==> config.mk <==
export PLATFORM = ihp-sg13g2
export DESIGN_NAME = operand_fetch
export DESIGN_NICKNAME = d
export VERILOG_FILES = /design/src/rtl/datapath_pkg.sv /design/src/rtl/regfile8x16.sv /design/src/rtl/operand_fetch.sv
export SDC_FILE = /design/constraint.sdc
export NUM_CORES = 1
export LEC_CHECK = 0
export CAP_MARGIN = 5
export CORE_ASPECT_RATIO = 0.5
export CORE_UTILIZATION = 50
export DETAILED_ROUTE_END_ITERATION = 6
export DONT_BUFFER_PORTS = 1
export GPL_ROUTABILITY_DRIVEN = 0
export PLACE_DENSITY = 0.72
export SKIP_LAST_GASP = 1
export SYNTH_ARGS = -nofsm -noshare
export SYNTH_HDL_FRONTEND = slang
export SYNTH_HIERARCHICAL = 1
export SYNTH_SLANG_ARGS = --single-unit
==> constraint.sdc <==
create_clock -name clk -period 3.5 [get_ports clk]
set_clock_uncertainty 0.1 [all_clocks]
set_input_delay 0.175 -clock clk [delete_from_list [all_inputs] [get_ports clk]]
set_output_delay 0.175 -clock clk [all_outputs]
set_load 0.05 [all_outputs]
==> src/rtl/datapath_pkg.sv <==
// Shared definitions for the operand-fetch datapath: widths, shift codes,
// fetch FSM encoding and the latched request record.
package datapath_pkg;

  localparam int DW   = 16;
  localparam int NREG = 8;
  localparam int AW   = 3;

  typedef logic [1:0] shift_t;

  localparam shift_t SH_NONE = 2'b00;
  localparam shift_t SH_LSL  = 2'b01;
  localparam shift_t SH_LSR  = 2'b10;
  localparam shift_t SH_ASR  = 2'b11;

  typedef enum logic [1:0] {
    IDLE   = 2'b00,
    READ_A = 2'b01,
    READ_B = 2'b10,
    DONE   = 2'b11
  } state_t;

  // Request captured when a fetch is accepted; held until the next accept.
  typedef struct packed {
    logic [AW-1:0] rn;
    logic [AW-1:0] rm;
    shift_t        sh;
  } fetch_req_t;

  function automatic fetch_req_t make_req(input logic [AW-1:0] rn,
                                          input logic [AW-1:0] rm,
                                          input shift_t sh);
    fetch_req_t r;
    r.rn = rn;
    r.rm = rm;
    r.sh = sh;
    return r;
  endfunction

endpackage

==> src/rtl/regfile8x16.sv <==
// 8 x 16-bit register file: one synchronous write port, one combinational
// read port with same-cycle write-to-read bypass. Cleared by async reset.
module regfile8x16
  import datapath_pkg::*;
(
  input  logic          clk,
  input  logic          reset_n,
  input  logic          write,
  input  logic [AW-1:0] writenum,
  input  logic [DW-1:0] data_in,
  input  logic [AW-1:0] readnum,
  output logic [DW-1:0] data_out
);

  logic [NREG-1:0][DW-1:0] regs;

  generate
    for (genvar gi = 0; gi < NREG; gi++) begin : g_reg
      logic [DW-1:0] q_reg;

      always_ff @(posedge clk or negedge reset_n) begin
        if (!reset_n) begin
          q_reg <= '0;
        end else if (write && (writenum == AW'(gi))) begin
          q_reg <= data_in;
        end
      end

      assign regs[gi] = q_reg;
    end
  endgenerate

  // A write landing on the register being read this cycle wins over the stored value.
  assign data_out = (write && (writenum == readnum)) ? data_in : regs[readnum];

endmodule

==> src/rtl/operand_fetch.sv <==
// Operand-fetch stage: reads Rn then Rm through a single read port and
// presents A/B plus the shift code to the ALU/shifter under valid/ack.
module operand_fetch
  import datapath_pkg::*;
(
  input  logic          clk,
  input  logic          reset_n,
  input  logic          write,
  input  logic [AW-1:0] writenum,
  input  logic [DW-1:0] data_in,
  input  logic          start,
  input  logic [AW-1:0] rn,
  input  logic [AW-1:0] rm,
  input  logic [1:0]    shift_in,
  input  logic          ack,
  output logic [DW-1:0] a_out,
  output logic [DW-1:0] b_out,
  output logic [1:0]    shift_out,
  output logic          valid,
  output logic          busy
);

  state_t        state_reg;
  fetch_req_t    req_reg;
  logic [AW-1:0] rd_idx;
  logic [DW-1:0] rd_data;

  // The read port follows the FSM: Rm during READ_B, Rn otherwise.
  always_comb begin
    rd_idx = req_reg.rn;
    if (state_reg == READ_B) begin
      rd_idx = req_reg.rm;
    end
  end

  regfile8x16 u_regfile (
    .clk      (clk),
    .reset_n  (reset_n),
    .write    (write),
    .writenum (writenum),
    .data_in  (data_in),
    .readnum  (rd_idx),
    .data_out (rd_data)
  );

  always_ff @(posedge clk or negedge reset_n) begin
    if (!reset_n) begin
      state_reg <= IDLE;
      req_reg   <= make_req('0, '0, SH_NONE);
      a_out     <= '0;
      b_out     <= '0;
      shift_out <= SH_NONE;
      valid     <= 1'b0;
      busy      <= 1'b0;
    end else begin
      case (state_reg)
        IDLE: begin
          if (start) begin
            req_reg   <= make_req(rn, rm, shift_in);
            state_reg <= READ_A;
            busy      <= 1'b1;
          end
        end
        READ_A: begin
          a_out     <= rd_data;
          state_reg <= READ_B;
        end
        READ_B: begin
          b_out     <= rd_data;
          shift_out <= req_reg.sh;
          state_reg <= DONE;
          busy      <= 1'b0;
          valid     <= 1'b1;
        end
        DONE: begin
          // Outputs stay frozen until the consumer acks; start is ignored until then.
          if (ack) begin
            valid <= 1'b0;
            if (start) begin
              req_reg   <= make_req(rn, rm, shift_in);
              state_reg <= READ_A;
              busy      <= 1'b1;
            end else begin
              state_reg <= IDLE;
            end
          end
        end
        default: begin
          state_reg <= IDLE;
          valid     <= 1'b0;
          busy      <= 1'b0;
        end
      endcase
    end
  end

endmodule

======== Word-level counts from Yosys, hierarchy flattened ========
Index checks and enable logic that the tools add are counted.
word-level totals
  flip-flop bits (word level) ............. 174
  input bits .............................. 32
  output and inout port bits .............. 36
  logic and storage cells ................. 65
cells by class
  magnitude comparators ................... 1
  equal/unequal tests ..................... 13
  mux-type cells .......................... 16
  reductions and logical operators ........ 18
operators by type and width
  kind                                                                           count
  16-bit binary-select mux with 3-bit select                                     1
  16-bit two-way mux                                                             2
  8-bit two-way mux                                                              2
  8-bit case mux with 2 select lines                                             1
  3-bit equality test (second input constant)                                    4
  1-bit logical AND                                                              9
  2-bit case mux with 4 select lines                                             1
  2-bit AND reduction                                                            4
  3-bit by 2-bit equality test with 1-bit output (second input constant)         2
  2-bit equality test (second input constant)                                    2
  3-bit by 4-bit less-than comparator with 1-bit output (second input constant)  1
  1-bit two-way mux                                                              4
  2-bit two-way mux                                                              2
  2-bit inequality test (second input constant)                                  2
  2-bit nonzero test                                                             2
  3-bit by 1-bit equality test with 1-bit output (second input constant)         1
  3-bit equality test                                                            1
  3-bit logical NOT                                                              1
  3-bit two-way mux                                                              1
  1-bit case mux with 3 select lines                                             1
  3-bit nonzero test                                                             1
  2-bit by 1-bit equality test with 1-bit output (second input constant)         1
  2-bit logical NOT                                                              1
  1-bit case mux with 2 select lines                                             1

======== Longest topological paths before layout ========
Gate-level depths: netlist (run 1).
  word-level depth ........................ 5
  depth in mapped cells ................... 13
  gate-level depth less buffers ........... 8

======== By module ========
The synthesis (run 1) kept the hierarchy.
by module, submodules not included
  module         instances  cells each  area each (um^2)  sequential area each (um^2)
  regfile8x16    1          381         11122.3           6270.6
  operand_fetch  1          163         3766.7            2253.5

======== Worst setup path before layout (run 1) ========
Ideal clock, no wire load.
  path type ............................... register to register
  start ................................... reg state_reg[0]
  end ..................................... reg a_out[10]
  library setup time ...................... 0.123 ns
  arrival ................................. 1.556 ns
  required time ........................... 3.277 ns
  slack ................................... 1.720 ns
  cell stages (with the launch flop) ...... 13
  path buffers ............................ 4
  clock period less this slack ............ 1.780 ns
  path through ............................ dfrbpq_1 -> inv_8 -> nand2_2 -> buf_8 -> buf_4 -> nand2_1 -> o21ai_1 -> buf_8 -> buf_4 -> mux4_1 -> mux2_1 -> mux2_1 -> mux2_1
between the ends
  cells in the longest elaborated chain, start to end .. 5
  elaborated cells between the ends (all ways) .. 8
  classes of those cells .................. eq/ne: 3; mux: 4; reduce/logical: 1
RTL lines
  what                                                                               line                 RTL
  start, declared                                                                    operand_fetch.sv:23  state_t state_reg;
  start signal, assigned                                                             operand_fetch.sv:48  state_reg <= IDLE;
  start signal, assigned                                                             operand_fetch.sv:60  state_reg <= READ_A;
  start signal, assigned                                                             operand_fetch.sv:66  state_reg <= READ_B;
  2-bit equality test *                                                              operand_fetch.sv:31  if (state_reg == READ_B) begin
  3-bit two-way mux *                                                                operand_fetch.sv:31
  via rd_idx[2]                                                                      operand_fetch.sv:25  logic [AW-1:0] rd_idx;
  16-bit binary-select mux with 3-bit select or 3-bit equality test (tied branches)  regfile8x16.sv:34    assign data_out = (write && (writenum == readnum)) ? data_in : regs[readnum];
  16-bit two-way mux (not written as such) or 1-bit logical AND (tied branches)      regfile8x16.sv:34
  16-bit two-way mux *                                                               regfile8x16.sv:34
  via rd_data[10]                                                                    operand_fetch.sv:26  logic [DW-1:0] rd_data;
  end signal, assigned                                                               operand_fetch.sv:65  a_out <= rd_data;
  end, declared                                                                      operand_fetch.sv:16  output logic [DW-1:0] a_out,
The timed path passes the listed nets; every way through them passes the cells marked *. The select of a mux whose other input is x is not followed.
A chain may end at the register's enable or synchronous reset.

======== Worst setup path in the final report (run 1) ========
  start ................................... reg state_reg[0]
  end ..................................... reg b_out[8]
between the ends
  cells in the longest elaborated chain, start to end .. 5
  elaborated cells between the ends (all ways) .. 7
  classes of those cells .................. eq/ne: 2; mux: 4; reduce/logical: 1
RTL lines
  what                                                                               line                 RTL
  2-bit equality test *                                                              operand_fetch.sv:31
  3-bit two-way mux *                                                                operand_fetch.sv:31
  via rd_idx[2]                                                                      operand_fetch.sv:25
  16-bit binary-select mux with 3-bit select or 3-bit equality test (tied branches)  regfile8x16.sv:34
  16-bit two-way mux (not written as such) or 1-bit logical AND (tied branches)      regfile8x16.sv:34
  16-bit two-way mux *                                                               regfile8x16.sv:34
  via rd_data[8]                                                                     operand_fetch.sv:26
  end signal, assigned                                                               operand_fetch.sv:69  b_out <= rd_data;
  end, declared                                                                      operand_fetch.sv:17  output logic [DW-1:0] b_out,
Marks and branches as above.

==> flow_metrics.tcl, run 1 <==
set metrics [dict create \
    fin_hold_ws_ns 0.0532 \
    synth.avg_cell_area_um2 27.4 \
    power.density_nw_per_um2 490 \
    drive_above_1_share_pct 8.33 \
    die-area_um2 43800 \
    status "finished, violations left" \
    core_um2 28500 \
    clkTransAtPathRegs_ns 0.03 \
    cts.repair.resized 0 \
    cp.buffers_inverters 3 \
    cts_tree "built" \
    synth_area_um2 14900 \
    end_kind "register" \
    clock_latency_ns 0.37 \
    p_seq_share_pct 49.2 \
    cts_setup_buffers 0 \
    critPathRequiredTime_ns 3.64 \
    start_util_pct 52.2 \
    fin_setup_tns_ns 0 \
    area_growth_pct 12.8 \
    firstDrtPassIters 4 \
    switching_share_pct 24.9 \
    grt_max_degree 76 \
    n_fill_cell 1317 \
    avgViaCountPerCell 7.13 \
    synth_top_area_share_pct 57.3 \
    crit_type "register to register" \
    crit_path_cell_trace "inv_8 > nand2_2 > o21ai_1 > buf_1 > buf_1 > mux4_1 > mux2_1 > mux2_1 > mux2_1" \
    rr_endpoint "b_out[8]" \
    synth.distinct_cells 24 \
    rsz0062_at_grt "no" \
    p_leak_nw 878 \
    vias 4791 \
    maxSlewViolCount 0 \
    grt_pass1_vias 4983 \
    hold_viol 0 \
    rows 31 \
    cpLargestDelayFamily "buffers and inverters" \
    antenna_found_initial 0 \
    seq_area_um2 8520 \
    setup_viol 0 \
    synthTopCellsByCount "mux2_1, dfrbpq_1, mux4_1" \
    yosysMostFrequentCell "mux2_1" \
    rrSetupSlack_ns 0.65 \
    timing.final.crit_share_pct 81.3 \
    synth_top_cell_by_area "dfrbpq_1" \
    cts_buffers 49 \
    grt_pass1_wl_um 37100 \
    ys_ff_latch 174 \
    ys.flop_type "dfrbpq_1" \
    h-tree-depth 5 \
    final_antenna_net_count 0 \
    syn_nets 576 \
    crit_fanout 8 \
    hold_path.class "input pin to register" \
    whs_path_depth 3 \
    slowest_delay_ns 0.61 \
    rr_startpoint "state_reg[0]" \
    crit_arrival_ns 2.99 \
    slew_headroom_pct 71.1 \
    pwr-share-clk_pct 24.6 \
    yosys-top-cells-area "dfrbpq_1, mux2_1, mux4_1" \
    violations "max-fanout violations" \
    largest_register_ff_count 128 \
    io_buffer_count 0 \
    vdd_drop_max_mv 4.32 \
    min-delay-start "start" \
    numClockSinks 174 \
    clk_path_buf_depth 3 \
    hpwl_um 16000 \
    grt_overflow 0 \
    dieWidth_um 279 \
    cts_hold_buf 29 \
    cp-start-kind "register" \
    route.detailed.drc 0 \
    yosys_warnings 4 \
    power_switching_w 0.00205 \
    cts-root-buf "buf_8" \
    internal_power_w 0.00618 \
    synthCells 544 \
    grt_use_total_pct 7.41 \
    cp_slowest_cell "o21ai_1" \
    tapCellCount 0 \
    nets 692 \
    drt_iter0_drc 219 \
    wl_per_cell_um 38.0 \
    die_h_um 157 \
    p_comb_share_pct 26.2 \
    num_io_pins 68 \
    min_period_ns 2.85 \
    clock.fmax_mhz 351 \
    drt_wl_total_um 25500 \
    n_antenna_cell 0 \
    reg2regPathDepth 9 \
    maxCapViolCount 0 \
    cp_common_cell "mux2_1" \
    tightestPinTransition_ns 0.724 \
    hold_end "req_reg[2]" \
    yosysSeqAreaShare_pct 57.3 \
    drv_fanout 1 \
    multi_input_area_um2 5500 \
]
[cells by family after synthesis]
family	Yosys count	share of synthesized area [%]
DFF	174	57.3
AOI/OAI and AO/OA	49	3.28
buffers and inverters	64	5.84
and+or+nand+nor	30	1.75
xor gates and xnor gates	3	0.292
muxes	224	31.6
[power by group through the flow]
stage | sequential [W] | clock [W] | combinational [W]
floorplan | 0.00397 | 0 | 0.00195
finish | 0.00405 | 0.00202 | 0.00216
detailed placement | 0.00408 | 0 | 0.00209
CTS | 0.00408 | 0.00204 | 0.00215
global placement | 0.00408 | 0 | 0.00204
global route | 0.00410 | 0.00213 | 0.00233
[metrics by stage]
stage                     power, W  util [%]  area, um2  setup slack (ns)  std cells
after detailed placement   0.00617      50.4      14400             0.678        530
after CTS                  0.00827      57.6      16400             0.638        622
final                      0.00824      58.9      16800             0.654        672
after floorplan            0.00592         -      14900              1.72        544
after global placement     0.00612      50.4      14400             0.777        530
after global routing       0.00857      58.9      16800             0.511        672
[worst min-delay path: cells and delay by family]
family	cells	cell delay, ns
compound gates	2	0.16
simple gates	1	0.15
[cells in the final DEF (no fill, tap or decap), drive strengths merged]
cell type,instances
nor2,8
nor2b,1
xnor2,3
dfrbpq,174
or3,2
buf,138
nand4,1
a221oi,8
mux4,32
dlygate4sd3,29
inv,25
or2,1
nand2b,3
mux2,192
and3,1
o21ai,15
nand2,13
a21oi,26
[layer usage]
layer   track usage, %  share of wire (%)  vias to the layer above  routed length (um)
Metal1               -                  -                     2412                   -
Metal4          0.0811                2.1                        0                 542
Metal3            12.5                 47                      107               12000
Metal5               0                  0                        -                   0
Metal2            17.6                 51                     2272               13000
[worst max-delay path by stage]
stage | startpoint | to | slack, ns | depth (start not counted)
floorplan | state_reg[0] | a_out[10] | 1.72 | 12
global placement | state_reg[0] | a_out[8] | 0.78 | 9
detailed placement | state_reg[0] | a_out[8] | 0.68 | 9
CTS | state_reg[0] | a_out[8] | 0.64 | 9
global route | state_reg[0] | a_out[8] | 0.51 | 9
finish | state_reg[0] | b_out[8] | 0.65 | 9
[area by class of cell]
class / count / share of cell area, %
Sequential cell: 174 / 50.7
Timing Repair Buffer: 118 / 6.67
Inverter: 11 / 0.464
Clock inverter: 14 / 0.454
Clock buffer: 49 / 8.95
Multi-Input combinational cell: 306 / 32.7
(Power assumes the default switching activity.)
==> inputs of run 2 (changes only) <==
--- a/config.mk
+++ b/config.mk
@@ -11,7 +11,7 @@
 export DETAILED_ROUTE_END_ITERATION = 6
 export DONT_BUFFER_PORTS = 1
 export GPL_ROUTABILITY_DRIVEN = 0
-export PLACE_DENSITY = 0.72
+export PLACE_DENSITY = 0.75
 export SKIP_LAST_GASP = 1
 export SYNTH_ARGS = -nofsm -noshare
 export SYNTH_HDL_FRONTEND = slang
==> constraint.sdc (replaced) <==
create_clock -name clk -period 2.5 [get_ports clk]
set_clock_uncertainty 0.1 [all_clocks]
set_input_delay 0.125 -clock clk [delete_from_list [all_inputs] [get_ports clk]]
set_output_delay 0.125 -clock clk [all_outputs]
set_load 0.05 [all_outputs]
==> run 2 against run 1 <==
The flow finishes with violations (negative hold slack, max-fanout violations). Combinational power is 42% higher. Critical path depth is 1 higher. Clock power is 40% higher. Non-clock buffer count is 26 lower. First-iteration DRC count is 17% higher. Maximum frequency is 31% higher. Worst setup slack worse by 0.32 ns. Global-route usage is 0.29 points higher. Sequential power is 40% higher. Power is 41% higher.
==> flow_metrics.tcl, run 2 (synthesis results as in run 1) <==
set metrics [dict create \
    status "finished, violations left" \
    violations "negative hold slack, max-fanout violations" \
    hpwl_um 16400 \
    cts-root-buf "buf_8" \
    grt_max_degree 175 \
    grt_use_total_pct 7.70 \
    num_io_pins 68 \
    n_fill_cell 1301 \
    fin_setup_tns_ns 0 \
    power.density_nw_per_um2 694 \
    area_growth_pct 12.1 \
    crit_fanout 8 \
    numClockSinks 174 \
    drv_fanout 3 \
    grt_pass1_vias 5148 \
    min_period_ns 2.16 \
    antenna_found_initial 0 \
    end_kind "register" \
    tightestPinTransition_ns 0.588 \
    h-tree-depth 5 \
    crit_type "register to register" \
    slew_headroom_pct 76.5 \
    drt_iter0_drc 257 \
    firstDrtPassIters 4 \
    vias 4703 \
    power.total_w 0.0116 \
    largest_register_ff_count 128 \
    grt_overflow 0 \
    maxCapViolCount 0 \
    cts_setup_buffers 0 \
    critPathRequiredTime_ns 2.65 \
    cp-start-kind "register" \
    drive_above_1_share_pct 9.29 \
    wl_per_cell_um 38.8 \
    drt_wl_total_um 25000 \
    maxSlewViolCount 0 \
    die_h_um 157 \
    final_antenna_net_count 0 \
    io_buffer_count 0 \
    clkTransAtPathRegs_ns 0.03 \
    start_util_pct 52.2 \
    core_um2 28500 \
    final_cell_mix "mux2_1, dfrbpq_1, buf_1, buf_8, mux4_1" \
    final_common_cell "mux2_1" \
    timing.final.crit_share_pct 86.6 \
    clk_path_buf_depth 3 \
    cts_buffers 49 \
    die-area_um2 43800 \
    rsz0062_at_grt "no" \
    tapCellCount 0 \
    nets 666 \
    setup_viol 0 \
    p_leak_nw 895 \
    avgViaCountPerCell 7.28 \
    rrSetupSlack_ns 0.34 \
    clock.fmax_mhz 462 \
    hold_viol 85 \
    rows 31 \
    grt_pass1_wl_um 38500 \
    n_antenna_cell 0 \
    crit_arrival_ns 2.31 \
    utilization_pct 58.5 \
    cts_tree "built" \
    fin_hold_ws_ns -0.0481 \
    hold_path.class "input pin to asynchronous set/reset pin" \
    vdd_drop_max_mv 4.46 \
    route.detailed.drc 0 \
    clock_latency_ns 0.37 \
    dieWidth_um 279 \
]
==> run 2: changes by cell type in the layout (fill, tap and decap cells not counted) <==
cell,change
buf_16,+2
buf_1,-28
dlygate4sd3_1,-2
buf_4,+2
==> run 2: power by group <==
group	internal (W)	switching, W
registers	0.00486	0.000807
clock network	0.00191	0.000920
logic	0.00189	0.00118
total	0.00867	0.00291
==> run 2: final cells by class <==
type                            count  area (um2)  share of cell area [%]
Multi-Input combinational cell    306        5500                    32.9
Clock buffer                       49        1500                    9.02
Inverter                           11        78.0                   0.468
Sequential cell                   174        8520                    51.1
Clock inverter                     14        76.2                   0.457
Timing Repair Buffer               92        1010                    6.03
==> run 2: layer usage <==
metal | global-route usage (%) | vias up | routed length (um) | share of wire, %
Metal5 | 0 | - | 6 | 0.024
Metal4 | 0 | 3 | 275 | 1.1
Metal3 | 12.6 | 70 | 11500 | 46
Metal2 | 18.9 | 2276 | 13300 | 53
Metal1 | - | 2354 | - | -
==> run 2: worst max-delay path, stage by stage (launching register included) <==
cell,delay (ns)
dfrbpq_1,0.32
inv_8,0.05
nand2_2,0.07
buf_1,0.19
nand2_1,0.11
o21ai_1,0.12
buf_1,0.39
mux4_1,0.33
mux2_1,0.12
mux2_1,0.13
mux2_1,0.11
==> run 2: worst paths after layout <==
path                                              startpoint                      endpoint  depth (start not counted)
worst max-delay path                            state_reg[0]                      a_out[1]                         10
max in group asynchronous                            reset_n  u_regfile/g_reg[2].q_reg[12]                          2
worst max register to register                  state_reg[0]                      a_out[1]                         10
worst min register to register  u_regfile/g_reg[1].q_reg[13]  u_regfile/g_reg[1].q_reg[13]                          1
min in group clk                                 writenum[1]  u_regfile/g_reg[2].q_reg[15]                          3
worst min-delay path                                 reset_n  u_regfile/g_reg[7].q_reg[12]                          1
==> run 2: metrics by stage <==
stage | cell area (um2) | worst slack [ns] | std cells | hold slack (ns)
after detailed placement | 14400 | 0.388 | 535 | 0.155
after global placement | 14400 | 0.441 | 535 | 0.148
after CTS | 16500 | 0.370 | 625 | -0.204
after floorplan | 14900 | 0.720 | 544 | 0.122
after global routing | 16700 | 0.156 | 646 | 0.0116
final | 16700 | 0.336 | 646 | -0.0481
==> run 2: what timing repair did <==
item / 4_1_cts / 5_1_grt
hold buffers: 27 / 2
hold endpoints to repair: 300 / 88
resized for setup: 0 / 0
==> inputs of run 3 (changes only) <==
--- a/config.mk
+++ b/config.mk
@@ -11,7 +11,7 @@
 export DETAILED_ROUTE_END_ITERATION = 6
 export DONT_BUFFER_PORTS = 1
 export GPL_ROUTABILITY_DRIVEN = 0
-export PLACE_DENSITY = 0.75
+export PLACE_DENSITY = 0.82
 export SKIP_LAST_GASP = 1
 export SYNTH_ARGS = -nofsm -noshare
 export SYNTH_HDL_FRONTEND = slang
==> run 3 against run 2 <==
Sequential power is essentially flat. Critical endpoint is now a_out[9]. Worst setup slack lost 0.011 ns. Critical path depth shrank 1. First-iteration DRC count grew 23%. Utilization grew 0.23 points. Via count grew 3.7%. The flow finishes with violations (max-fanout violations). Register-to-register slack is essentially flat. Power grew 0.60%.
==> flow_metrics.tcl, run 3 (synthesis results as in run 1) <==
set metrics [dict create \
    timing.final.crit_share_pct 87.0 \
    clk_path_buf_depth 3 \
    dieWidth_um 279 \
    largest_register_ff_count 128 \
    grt_overflow 0 \
    cp-start-kind "register" \
    power.density_nw_per_um2 696 \
    maxSlewViolCount 0 \
    tightestPinTransition_ns 0.748 \
    antenna_found_initial 0 \
    clkTransAtPathRegs_ns 0.03 \
    grt_use_total_pct 7.77 \
    rows 31 \
    tapCellCount 0 \
    cts_buffers 49 \
    drive_above_1_share_pct 9.69 \
    cp.buffers_inverters 3 \
    post-place-ws_ns 0.484 \
    drt_wl_total_um 26000 \
    crit_type "register to register" \
    die_h_um 157 \
    p_leak_nw 900 \
    num_io_pins 68 \
    min_period_ns 2.18 \
    hpwl_um 16600 \
    violations "max-fanout violations" \
    route.detailed.drc 0 \
    cpLargestDelayFamily "buffers and inverters" \
    place_inst 536 \
    final_common_cell "mux2_1" \
    cp_common_cell "mux2_1" \
    vdd_drop_max_mv 7.44 \
    crit_path_cell_trace "nand2_2 > buf_2 > o21ai_1 > buf_2 > buf_1 > mux4_1 > mux2_1 > mux2_1 > mux2_1" \
    maxCapViolCount 0 \
    wl_per_cell_um 40.1 \
    crit_fanout 8 \
    clock_latency_ns 0.37 \
    start_util_pct 52.2 \
    drv_fanout 4 \
    end_kind "register" \
    crit_arrival_ns 2.32 \
    slowest_delay_ns 0.32 \
    area_growth_pct 12.5 \
    die-area_um2 43800 \
    fin_cells 650 \
    cts_tree "built" \
    cp_slowest_cell "o21ai_1" \
    avgViaCountPerCell 7.50 \
    status "finished, violations left" \
    fin_setup_tns_ns 0 \
    io_buffer_count 0 \
    rsz0062_at_grt "no" \
    nets 670 \
    setup_slack_ns 0.325 \
    setup_viol 0 \
    critPathRequiredTime_ns 2.65 \
    n_antenna_cell 0 \
    grt_pass1_wl_um 38900 \
    core_um2 28500 \
    hold_path.class "input pin to register" \
    drt_iter0_drc 316 \
    grt_pass1_vias 5138 \
    numClockSinks 174 \
    vias 4876 \
    cts.repair.resized 0 \
    final_cell_mix "mux2_1, dfrbpq_1, buf_1, buf_8, mux4_1" \
    slew_headroom_pct 70.2 \
    grt_max_degree 175 \
    firstDrtPassIters 4 \
    hold_viol 0 \
    power.total_w 0.0117 \
    cts-root-buf "buf_8" \
    final_antenna_net_count 0 \
    clock.fmax_mhz 460 \
    h-tree-depth 5 \
]
## run 3: per-layer routing
layer	GRT usage [%]	wire, um
Metal5	0	0
Metal4	0.294	995
Metal3	11.9	11300
Metal2	19.8	13700
## run 3: cell type report
type	instances	area [um2]
Fill cell	1241	11800
Sequential cell	174	8520
Multi-Input combinational cell	306	5500
Clock buffer	49	1500
Timing Repair Buffer	96	1070
Inverter	11	78.0
Clock inverter	14	76.2
## run 3: what timing repair did
action,CTS,global route
setup buffers,0,0
hold buffers,28,4
endpoints found under the hold margin,296,28
## run 3: through the flow
| step | utilization, % | instance area (um2) | hold WS [ns] |
|---|---|---|---|
| floorplan | - | 14900 | 0.122 |
| global placement | 50.7 | 14400 | 0.148 |
| detailed placement | 50.7 | 14400 | 0.152 |
| CTS | 57.8 | 16500 | -0.128 |
| global route | 58.7 | 16700 | 0.0232 |
| finish | 58.7 | 16700 | 0.0319 |
## run 3: where the power goes
part	switching (W)	internal, W
registers	0.000835	0.00487
logic	0.00121	0.00191
clock network	0.000922	0.00191
total	0.00296	0.00869
## run 3: final timing paths
check / cells after the start / from / slack [ns] / endpoint
worst max-delay path: 9 / state_reg[1] / 0.32 / a_out[9]
worst min-delay path: 2 / writenum[1] / 0.03 / u_regfile/g_reg[1].q_reg[1]
worst max register to register: 9 / state_reg[1] / 0.32 / a_out[9]
worst min register to register: 1 / u_regfile/g_reg[5].q_reg[15] / 0.21 / u_regfile/g_reg[5].q_reg[15]
max in group asynchronous: 1 / reset_n / 1.46 / u_regfile/g_reg[1].q_reg[6]
min in group asynchronous: 2 / reset_n / 0.33 / u_regfile/g_reg[5].q_reg[1]
## run 3: worst reg2reg max path: stages (launching register included)
cell and delay [ns]:
dfrbpq_1 0.29, nand2_2 0.21, buf_2 0.17, o21ai_1 0.32, buf_2 0.24, buf_1 0.17, mux4_1 0.17, mux2_1 0.13
mux2_1 0.13, mux2_1 0.12
